--- config.mk ---
export PLATFORM = asap7
export DESIGN_NAME = sum_fifo16_flat
export DESIGN_NICKNAME = d
export VERILOG_FILES = /design/src/rtl/adder_pkg.sv /design/src/rtl/sum_fifo16_if.sv /design/src/rtl/sum_fifo16_mem.sv /design/src/rtl/sum_fifo16.sv /design/src/flat_wrapper.sv
export SDC_FILE = /design/constraint.sdc
export NUM_CORES = 1
export LEC_CHECK = 0
export BUFFER_PORTS_ARGS = -buffer_cell BUFx2_ASAP7_75t_R
export CAP_MARGIN = 15
export CORE_MARGIN = 1
export CORE_UTILIZATION = 54
export CORNER = TC
export CTS_CLUSTER_SIZE = 28
export DETAILED_ROUTE_END_ITERATION = 10
export GPL_TIMING_DRIVEN = 0
export PLACE_DENSITY = 0.76
export SLEW_MARGIN = 40
export SYNTH_ARGS = -nofsm -noshare
export SYNTH_HDL_FRONTEND = slang
export SYNTH_HIERARCHICAL = 1
export SYNTH_MINIMUM_KEEP_SIZE = 0
export SYNTH_SLANG_ARGS = --single-unit
--- constraint.sdc ---
# times in ps, capacitances in fF
create_clock -name clk -period 390 [get_ports clk]
set_clock_uncertainty 15 [all_clocks]
set_input_delay 0 -clock clk [delete_from_list [all_inputs] [get_ports clk]]
set_output_delay 0 -clock clk [all_outputs]
set_load 0.5 [all_outputs]
--- src/rtl/adder_pkg.sv ---
// adder_pkg: definitions shared by the adder16s result path.
//   ENTRY_W    - width of one stored result, {cout, sum}
//   DEPTH_DEF  - default result buffer depth
//   PTR_W_DEF  - default pointer width, log2(DEPTH_DEF)
//   entry_t    - packed {cout, sum} layout, also used by the adder wrapper
package adder_pkg;

  localparam int ENTRY_W   = 17;
  localparam int DEPTH_DEF = 4;
  localparam int PTR_W_DEF = 2;

  typedef struct packed {
    logic        cout;
    logic [15:0] sum;
  } entry_t;

  // Build an entry from the raw adder outputs.
  function automatic entry_t make_entry(input logic cout, input logic [15:0] sum);
    entry_t e;
    e.cout = cout;
    e.sum  = sum;
    return e;
  endfunction

endpackage

--- src/rtl/sum_fifo16_if.sv ---
// sum_fifo16_if: producer/consumer signals of the adder result buffer.
//   in_valid/in_sum/in_cout - adder result presented this cycle
//   out_ready               - consumer accepts the head entry
//   out_valid/out_sum/out_cout - head entry
//   count/full/empty        - occupancy status
//   drop_cnt                - saturating count of results lost while full
// modport master: the adder/consumer side; modport slave: the buffer.
interface sum_fifo16_if #(
  parameter int PTR_W  = 2,
  parameter int DROP_W = 8
) ();

  logic              in_valid;
  logic [15:0]       in_sum;
  logic              in_cout;
  logic              out_ready;
  logic              out_valid;
  logic [15:0]       out_sum;
  logic              out_cout;
  logic [PTR_W:0]    count;
  logic              full;
  logic              empty;
  logic [DROP_W-1:0] drop_cnt;

  modport master (
    output in_valid, in_sum, in_cout, out_ready,
    input  out_valid, out_sum, out_cout, count, full, empty, drop_cnt
  );

  modport slave (
    input  in_valid, in_sum, in_cout, out_ready,
    output out_valid, out_sum, out_cout, count, full, empty, drop_cnt
  );

endinterface

--- src/rtl/sum_fifo16_mem.sv ---
// fifo_mem: DEPTH x ENTRY_W register array for the result buffer.
//   clk   - write clock
//   we    - write enable, waddr/wdata - write port (synchronous)
//   raddr - read address, rdata - read data (asynchronous)
// Storage carries no reset; the top gates the output while empty.
module fifo_mem
  import adder_pkg::*;
#(
  parameter int DEPTH = DEPTH_DEF,
  parameter int PTR_W = PTR_W_DEF
) (
  input  logic             clk,
  input  logic             we,
  input  logic [PTR_W-1:0] waddr,
  input  entry_t           wdata,
  input  logic [PTR_W-1:0] raddr,
  output entry_t           rdata
);

  entry_t mem_r [DEPTH];

  // Write the incoming entry into the addressed slot.
  always_ff @(posedge clk) begin
    if (we) begin
      mem_r[waddr] <= wdata;
    end
  end

  assign rdata = mem_r[raddr];

endmodule

--- src/rtl/sum_fifo16.sv ---
// sum_fifo16: first-word-fall-through buffer for adder16s results.
//   clk   - system clock, rising edge
//   reset - asynchronous, active-high
//   bus   - sum_fifo16_if slave: result input, valid/ready drain,
//           occupancy flags and saturating drop counter
// An entry pushed at edge N is visible after edge N (no bypass). When full,
// a push is still accepted if the head is popped in the same cycle.
module sum_fifo16
  import adder_pkg::*;
#(
  parameter int DEPTH  = DEPTH_DEF,
  parameter int PTR_W  = PTR_W_DEF,
  parameter int DROP_W = 8
) (
  input  logic        clk,
  input  logic        reset,
  sum_fifo16_if.slave bus
);

  localparam logic [PTR_W:0] DEPTH_C = (PTR_W+1)'(DEPTH);

  logic [PTR_W-1:0]  rd_ptr_r;
  logic [PTR_W-1:0]  wr_ptr_r;
  logic [PTR_W:0]    count_r;
  logic [PTR_W:0]    count_nxt_s;
  logic              full_r;
  logic              empty_r;
  logic [DROP_W-1:0] drop_cnt_r;
  logic              pop_s;
  logic              push_s;
  logic              drop_s;
  entry_t            wdata_s;
  entry_t            rdata_s;

  assign pop_s   = !empty_r && bus.out_ready;
  assign push_s  = bus.in_valid && (!full_r || pop_s);
  assign drop_s  = bus.in_valid && full_r && !pop_s;
  assign wdata_s = make_entry(bus.in_cout, bus.in_sum);

  fifo_mem #(
    .DEPTH (DEPTH),
    .PTR_W (PTR_W)
  ) u_mem (
    .clk   (clk),
    .we    (push_s),
    .waddr (wr_ptr_r),
    .wdata (wdata_s),
    .raddr (rd_ptr_r),
    .rdata (rdata_s)
  );

  // Next occupancy: simultaneous push and pop leave it unchanged.
  always_comb begin
    count_nxt_s = count_r;
    case ({push_s, pop_s})
      2'b10:   count_nxt_s = count_r + (PTR_W+1)'(1);
      2'b01:   count_nxt_s = count_r - (PTR_W+1)'(1);
      default: count_nxt_s = count_r;
    endcase
  end

  // Pointers, occupancy, flags and drop counter.
  always_ff @(posedge clk or posedge reset) begin
    if (reset) begin
      rd_ptr_r   <= '0;
      wr_ptr_r   <= '0;
      count_r    <= '0;
      full_r     <= 1'b0;
      empty_r    <= 1'b1;
      drop_cnt_r <= '0;
    end else begin
      if (push_s) begin
        wr_ptr_r <= wr_ptr_r + PTR_W'(1);
      end
      if (pop_s) begin
        rd_ptr_r <= rd_ptr_r + PTR_W'(1);
      end
      count_r <= count_nxt_s;
      // Flags follow the registered count, never pointer comparison.
      full_r  <= (count_nxt_s == DEPTH_C);
      empty_r <= (count_nxt_s == (PTR_W+1)'(0));
      // Saturate rather than wrap so a large loss is never hidden.
      if (drop_s && (drop_cnt_r != {DROP_W{1'b1}})) begin
        drop_cnt_r <= drop_cnt_r + DROP_W'(1);
      end
    end
  end

  assign bus.out_valid = !empty_r;
  // Force zeros while empty so unwritten storage is never exposed.
  assign bus.out_sum   = empty_r ? 16'h0000 : rdata_s.sum;
  assign bus.out_cout  = empty_r ? 1'b0 : rdata_s.cout;
  assign bus.count     = count_r;
  assign bus.full      = full_r;
  assign bus.empty     = empty_r;
  assign bus.drop_cnt  = drop_cnt_r;

endmodule

--- src/flat_wrapper.sv ---
// flat-port wrapper written by rule: the top's interface ports become plain ports
module sum_fifo16_flat import adder_pkg::*;
#(
  parameter int DEPTH  = DEPTH_DEF,
  parameter int PTR_W  = PTR_W_DEF,
  parameter int DROP_W = 8
)
  (clk, reset, bus_in_valid, bus_in_sum, bus_in_cout, bus_out_ready, bus_out_valid, bus_out_sum, bus_out_cout, bus_count, bus_full, bus_empty, bus_drop_cnt);
  sum_fifo16_if #(.PTR_W(PTR_W), .DROP_W(DROP_W)) bus_i ();
  input  logic clk;
  input  logic reset;
  input wire logic [$bits(bus_i.in_valid)-1:0] bus_in_valid;
  input wire logic [$bits(bus_i.in_sum)-1:0] bus_in_sum;
  input wire logic [$bits(bus_i.in_cout)-1:0] bus_in_cout;
  input wire logic [$bits(bus_i.out_ready)-1:0] bus_out_ready;
  output wire logic [$bits(bus_i.out_valid)-1:0] bus_out_valid;
  output wire logic [$bits(bus_i.out_sum)-1:0] bus_out_sum;
  output wire logic [$bits(bus_i.out_cout)-1:0] bus_out_cout;
  output wire logic [$bits(bus_i.count)-1:0] bus_count;
  output wire logic [$bits(bus_i.full)-1:0] bus_full;
  output wire logic [$bits(bus_i.empty)-1:0] bus_empty;
  output wire logic [$bits(bus_i.drop_cnt)-1:0] bus_drop_cnt;
  assign bus_i.in_valid = bus_in_valid;
  assign bus_i.in_sum = bus_in_sum;
  assign bus_i.in_cout = bus_in_cout;
  assign bus_i.out_ready = bus_out_ready;
  assign bus_out_valid = bus_i.out_valid;
  assign bus_out_sum = bus_i.out_sum;
  assign bus_out_cout = bus_i.out_cout;
  assign bus_count = bus_i.count;
  assign bus_full = bus_i.full;
  assign bus_empty = bus_i.empty;
  assign bus_drop_cnt = bus_i.drop_cnt;
  sum_fifo16 #(.DEPTH(DEPTH), .PTR_W(PTR_W), .DROP_W(DROP_W)) u_core (.clk(clk), .reset(reset), .bus(bus_i));
endmodule
==> flow_metrics.env, run 1 <==
export IMPL_hp_class="input port to asynchronous set/reset pin"
export IMPL_setup_tns_ps=0
export IMPL_nets=668
export IMPL_reg2reg_to="u_core/u_mem/mem_r[2][15]$_DFFE_PP_"
export IMPL_cp_end_kind="output pin"
export IMPL_rrSetupSlack_ps=64
export IMPL_pwr_share_clk=0.113
export IMPL_fillers=564
export IMPL_gr_usage_m2=0.235
export IMPL_wl_um=1350
export IMPL_grt_pass1_vias=4578
export IMPL_seqPwrFrac=0.343
export IMPL_die_w_um=12.7
export IMPL_drt_iter0_drc=119
export IMPL_final_util=0.682
export IMPL_ys_seq_area_frac=0.422
export IMPL_busiest_layer="M2"
export IMPL_syn_to_final_growth_pct=23.3
export IMPL_dp_hpwl_um=903
export IMPL_pwr_share_comb=0.544
export IMPL_fmax_ghz=2.85
export IMPL_synth_distinct_cells=33
export IMPL_clk_pin_slew_ps=25
export IMPL_syn_inst=491
export IMPL_routed_via_density=6.69
export IMPL_status="complete, no violations"
export IMPL_max_slew_worst_pin_slew_ps=71.7
export IMPL_ant_nets=0
export IMPL_overflow=0
export IMPL_row_count=39
export IMPL_maxSlewViolCount=0
export IMPL_synth_seq_cells=85
export IMPL_synth_area_leader_cell="DFFHQNx1"
export IMPL_htree_levels=3
export IMPL_track_usage=0.104
export IMPL_vias=4887
export IMPL_finalWeightedCongestion=0.574
export IMPL_power_switching_uw=563
export IMPL_grt_pass1_wl_um=2180
export IMPL_power_internal_uw=1100
export IMPL_layoutNonFillerInstCount=730
export IMPL_clock_path_buffers=2
export IMPL_cp_max_fo=10
export IMPL_worst_ep_required_time_ps=375
export IMPL_critPathArrivalTime_ps=336
export IMPL_placed_cells=636
export IMPL_cp_start_kind="flip-flop"
export IMPL_num_antenna_cells=0
export IMPL_drcViolationCount=0
export IMPL_final_layout_size_suffix_gt1_frac=0.463
export IMPL_switching_share=0.339
export IMPL_synth_most_common_cell="INVx1"
export IMPL_netlist_area_leader_share=0.319
export IMPL_p_leak_uw=0.0625
export IMPL_p_per_area_nw_per_um2=21600
export IMPL_period_share=0.899
export IMPL_critical_path_class="flip-flop to output pin"
export IMPL_cap_viol_max_count=0
export IMPL_gr_usage_m4=0.0176
export IMPL_die_y_um=12.7
export IMPL_relSlewSlack=0.776
export IMPL_initial_core_util=0.553
export IMPL_r2r_cells=8
export IMPL_gr_usage_m3=0.218
export IMPL_root_buffer="BUFx4"
export IMPL_power_uw=1660
export IMPL_syn_area_sq_um=62.2
export IMPL_yosys_warnings=34
export IMPL_cts_sinks=85
export IMPL_cts_buffers=9
export IMPL_wl_per_cell_um=1.85
export IMPL_synth_avg_cell_area_sq_um=0.127
export IMPL_clock_latency_ps=64
export IMPL_core_sq_um=113
export IMPL_ir_worst_vdd_mv=12.0
export IMPL_dieArea_sq_um=162
export IMPL_finalHoldViolations=0
export IMPL_firstDrtPassIters=5
export IMPL_netlist_top_cells_area="DFFHQNx1, DFFASRHQNx1, OA21x2"
export IMPL_synth_ff_type="DFFHQNx1"
export IMPL_setup_viol=0
export IMPL_period_needed_ps=351
export IMPL_port_buffers=51
export IMPL_r2r_start="u_core/bus.empty$_DFF_PP1_"
export IMPL_postSynth_asyncResetShare=0.200
export IMPL_synth_top_cells_by_count="INVx1, DFFHQNx1, OA21x2"
export IMPL_rsz0062_at_grt="false"
export IMPL_num_io_pins=52
export IMPL_grt_max_degree=17
export IMPL_cts_tree="done"
## how the worst max path moves through the flow
stage	from	to	cells past startpoint
6_report	u_core/rd_ptr_r[0]$_DFFE_PP0P_	bus_out_sum[14]	6
5_1_grt	u_core/rd_ptr_r[0]$_DFFE_PP0P_	bus_out_sum[9]	6
4_1_cts	u_core/rd_ptr_r[0]$_DFFE_PP0P_	bus_out_sum[9]	6
3_5_place_dp	u_core/bus.empty$_DFF_PP1_	u_core/u_mem/mem_r[2][15]$_DFFE_PP_	8
3_3_place_gp	u_core/bus.empty$_DFF_PP1_	u_core/u_mem/mem_r[2][15]$_DFFE_PP_	8
2_1_floorplan	u_core/bus.empty$_DFF_PP1_	u_core/u_mem/mem_r[2][10]$_DFFE_PP_	8
## metal layers
layer | vias to the layer above | wire (um)
M1 | 1928 | -
M2 | 2576 | 504
M3 | 338 | 682
M4 | 45 | 124
M5 | 0 | 39
M6 | 0 | 0
M7 | - | 0
## power groups by stage
stage,Combinational (uW),Clock (uW),Sequential [uW]
finish,902,188,569
global route,943,196,577
CTS,897,189,569
detailed placement,850,0,581
global placement,841,0,579
floorplan,688,0,571
## registers in the layout (all words and copies together), names as in the netlist
name and count:
u_core/bus.drop_cnt 8, u_core/u_mem/mem_r 68, u_core/bus.count 3, u_core/rd_ptr_r 2
u_core/bus.full 1, u_core/wr_ptr_r 2, u_core/bus.empty 1
## logic make-up (layout without fill, tap and decap cells)
family,count (synthesis),in the layout,synth area share
AND/OR/NAND/NOR,159,159,0.239
AO/OA/AOI/OAI,127,127,0.203
buffers and inverters,109,254,0.109
flip-flops,85,85,0.422
XOR/XNOR,10,10,0.0258
other,1,17,0.000703
## what timing repair did
item	4_1_cts	5_1_grt
setup buffers	0	0
gates resized for setup	0	0
hold endpoints to repair	98	0
hold buffers	78	0
## worst max-delay path: stages, from the launching register on
cell         delay [ps]
DFFASRHQNx1          67
INVx1                42
INVx1                46
BUFx2                45
AO21x1               29
AND2x2               19
BUFx2                18
## area by class of cell
| class | instances | area (sq um) | share of cell area |
|---|---|---|---|
| inverters | 75 | 3.31 | 0.0431 |
| tie cells | 17 | 0.744 | 0.00969 |
| clock inverters | 1 | 0.0729 | 0.000950 |
| flip-flops and latches | 85 | 26.3 | 0.342 |
| well taps | 78 | 2.27 | 0.0296 |
| repair buffers | 129 | 9.40 | 0.123 |
| clock buffers | 15 | 2.06 | 0.0268 |
| plain buffers | 34 | 3.46 | 0.0450 |
| multi-input cells | 296 | 29.2 | 0.380 |
## layout by cell type (no fill, tap or decap), types with 6 or more instances in the layout
cell type / count
OA211x2: 17
AND4x1: 20
TIEHIx1: 17
DFFHQNx1: 68
BUFx6f: 6
NAND2x1: 37
AO21x2: 10
AND2x2: 25
AND3x1: 7
BUFx4: 10
NOR2x1: 20
OA21x2: 54
DFFASRHQNx1: 17
BUFx2: 147
AO21x1: 43
INVx1: 73
XNOR2x2: 10
OR4x1: 20
OR3x1: 21
BUFx3: 8
## through the flow
step	hold WS [ps]	setup WS (ps)	instance area [sq um]
2_1_floorplan	-6.80	97.4	62.9
3_3_place_gp	15.7	73.5	68.9
3_5_place_dp	15.9	70.4	68.9
4_1_cts	1.65	43.5	76.7
5_1_grt	0.476	31.5	76.7
6_report	3.10	39.4	76.7
Power figures use the tool's default switching activity.
==> run 2, diff against run 1 <==
--- a/config.mk
+++ b/config.mk
@@ -10,8 +10,6 @@
 export CORE_MARGIN = 1
-export CORE_UTILIZATION = 54
+export CORE_UTILIZATION = 40
 export CORNER = TC
-export CTS_CLUSTER_SIZE = 28
 export DETAILED_ROUTE_END_ITERATION = 10
 export GPL_TIMING_DRIVEN = 0
-export PLACE_DENSITY = 0.76
 export SLEW_MARGIN = 40
==> constraint.sdc (replaced) <==
# times in ps, capacitances in fF
create_clock -name clk -period 390 [get_ports clk]
set_clock_uncertainty 15 [all_clocks]
set_input_delay 58.5 -clock clk [delete_from_list [all_inputs] [get_ports clk]]
set_output_delay 58.5 -clock clk [all_outputs]
set_load 0.5 [all_outputs]
==> run 2 against run 1 <==
Sequential power is essentially flat. Largest power group unchanged. Sequential cell count is the same. Largest cell class unchanged. Global-route usage decreased by 2.4 points. Critical path depth grew 2. Highest routed layer unchanged. Critical path type unchanged. Combinational power shrank 3.3%.
==> flow_metrics.env, run 2 (synthesis gave the netlist of run 1 again) <==
export IMPL_status="complete, no violations"
export IMPL_dp_hpwl_um=955
export IMPL_core_sq_um=151
export IMPL_period_share=0.964
export IMPL_ir_worst_vdd_mv=3.65
export IMPL_startpoint="u_core/rd_ptr_r[1]$_DFFE_PP0P_"
export IMPL_final_cell_mix="INVx1, BUFx2, DFFHQNx1"
export IMPL_clock_latency_ps=64
export IMPL_slowest_delay_ps=62
export IMPL_row_count=45
export IMPL_cp_slowest_cell="DFFASRHQNx1"
export IMPL_cap_viol_max_count=0
export IMPL_cp_max_fo=10
export IMPL_layout_commonest_cell="INVx1"
export IMPL_reg2reg_to="u_core/u_mem/mem_r[2][10]$_DFFE_PP_"
export IMPL_relSlewSlack=0.547
export IMPL_num_io_pins=52
export IMPL_port_buffers=51
export IMPL_track_usage=0.0797
export IMPL_largest_reg_flops=68
export IMPL_cts_tree="done"
export IMPL_routed_via_density=6.80
export IMPL_hp_class="input port to flip-flop"
export IMPL_setup_ws_ps=13.9
export IMPL_finalHoldViolations=0
export IMPL_grt_max_degree=18
export IMPL_max_slew_worst_pin_slew_ps=145
export IMPL_setup_viol=0
export IMPL_maxSlewViolCount=0
export IMPL_top_register="u_core/u_mem/mem_r"
export IMPL_vias=4529
export IMPL_root_buffer="BUFx4"
export IMPL_overflow=0
export IMPL_syn_to_final_growth_pct=14.8
export IMPL_wl_per_cell_um=2.00
export IMPL_r2r_start="u_core/bus.empty$_DFF_PP1_"
export IMPL_nets=593
export IMPL_power_uw=1590
export IMPL_die_y_um=14.5
export IMPL_rrSetupSlack_ps=60
export IMPL_p_leak_uw=0.0570
export IMPL_worst_ep_required_time_ps=317
export IMPL_cp_end_kind="output pin"
export IMPL_critPathArrivalTime_ps=303
export IMPL_rsz0062_at_grt="true"
export IMPL_cp_common_cell="BUFx12f"
export IMPL_cts_sinks=85
export IMPL_worstSetupEndpoint="bus_out_sum[12]"
export IMPL_ant_nets=0
export IMPL_wl_um=1330
export IMPL_dieArea_sq_um=209
export IMPL_drcViolationCount=0
export IMPL_num_antenna_cells=0
export IMPL_final_layout_size_suffix_gt1_frac=0.396
export IMPL_cp_start_kind="flip-flop"
export IMPL_path_cells="INVx1 -> BUFx3 -> BUFx12f -> BUFx12f -> OA211x2 -> AO21x1 -> AND2x2 -> BUFx2"
export IMPL_clock_path_buffers=2
export IMPL_cts_buffers=9
export IMPL_fmax_ghz=2.66
export IMPL_drt_iter0_drc=109
export IMPL_die_w_um=14.5
export IMPL_grt_pass1_wl_um=2120
export IMPL_finalWeightedCongestion=0.548
export IMPL_p_per_area_nw_per_um2=22300
export IMPL_initial_core_util=0.412
export IMPL_critical_path_class="flip-flop to output pin"
export IMPL_htree_levels=3
export IMPL_firstDrtPassIters=3
export IMPL_r2r_cells=8
export IMPL_period_needed_ps=376
export IMPL_clk_pin_slew_ps=30
export IMPL_grt_pass1_vias=4262
export IMPL_dpl_worst_slack_ps=50.8
run 2: how the worst min path moves through the flow:
stage,startpoint,endpoint,slack [ps],cells after the start
after floorplan,u_core/bus.drop_cnt[3]$_DFFE_PP0P_,u_core/bus.drop_cnt[3]$_DFFE_PP0P_,46,1
after global placement,u_core/bus.drop_cnt[3]$_DFFE_PP0P_,u_core/bus.drop_cnt[3]$_DFFE_PP0P_,49,1
after detailed placement,u_core/u_mem/mem_r[1][7]$_DFFE_PP_,u_core/u_mem/mem_r[1][7]$_DFFE_PP_,50,2
after CTS,bus_in_cout,u_core/u_mem/mem_r[3][16]$_DFFE_PP_,0.08,2
after global routing,bus_in_sum[15],u_core/u_mem/mem_r[3][15]$_DFFE_PP_,0.4,2
final,bus_in_sum[15],u_core/u_mem/mem_r[3][15]$_DFFE_PP_,1,2
run 2: layout make-up:
class	instances	area (sq um)
tap	90	2.62
clock inverter	3	0.248
timing repair buffer	54	3.95
sequential	85	26.3
buffer	34	3.83
fill	803	79.5
multi-input combinational	296	29.2
tie	17	0.744
clock buffer	12	1.27
inverter	75	3.34
run 2: power breakdown:
group | leakage, uW | total (uW) | internal (uW) | switching [uW]
registers | 0.0186 | 568 | 487 | 81.0
logic | 0.0366 | 872 | 488 | 384
clock network | 0.00176 | 149 | 59.3 | 89.8
run 2: repair_timing:
| action | in CTS | in global routing |
|---|---|---|
| hold buffers | 0 | 2 |
| setup buffers | 0 | 1 |
| setup endpoints to repair | 10 | 17 |
| endpoints found under the hold margin | 0 | 2 |
| resized for setup | 2 | 8 |
| pin swaps | 0 | 2 |
run 2: per-layer routing:
layer / up-vias / routed length (um) / global-route usage
M3: 230 / 626 / 0.158
M7: - / 0 / 0
M6: 0 / 0 / 0
M4: 40 / 82 / 0.0179
M2: 2482 / 582 / 0.185
M1: 1777 / - / -
M5: 0 / 41 / 0.0281
run 2: critical path, delay by kind of cell, from the launching register on:
kind | cells | cell delay [ps]
AO/OA/AOI/OAI | 2 | 54
AND/OR/NAND/NOR | 1 | 19
flip-flops | 1 | 62
buffers and inverters | 5 | 97
run 2: through the flow:
stage	instance area [sq um]	setup TNS [ps]	hold WS, ps	instances	util
after CTS	70.8	0	0.0829	663	0.469
after floorplan	62.9	0	46.2	507	-
after detailed placement	69.3	0	50.1	648	0.459
after global placement	69.3	0	49.2	648	0.459
final	71.4	0	1.50	666	0.473
after global routing	71.4	-0.0465	0.373	666	0.473
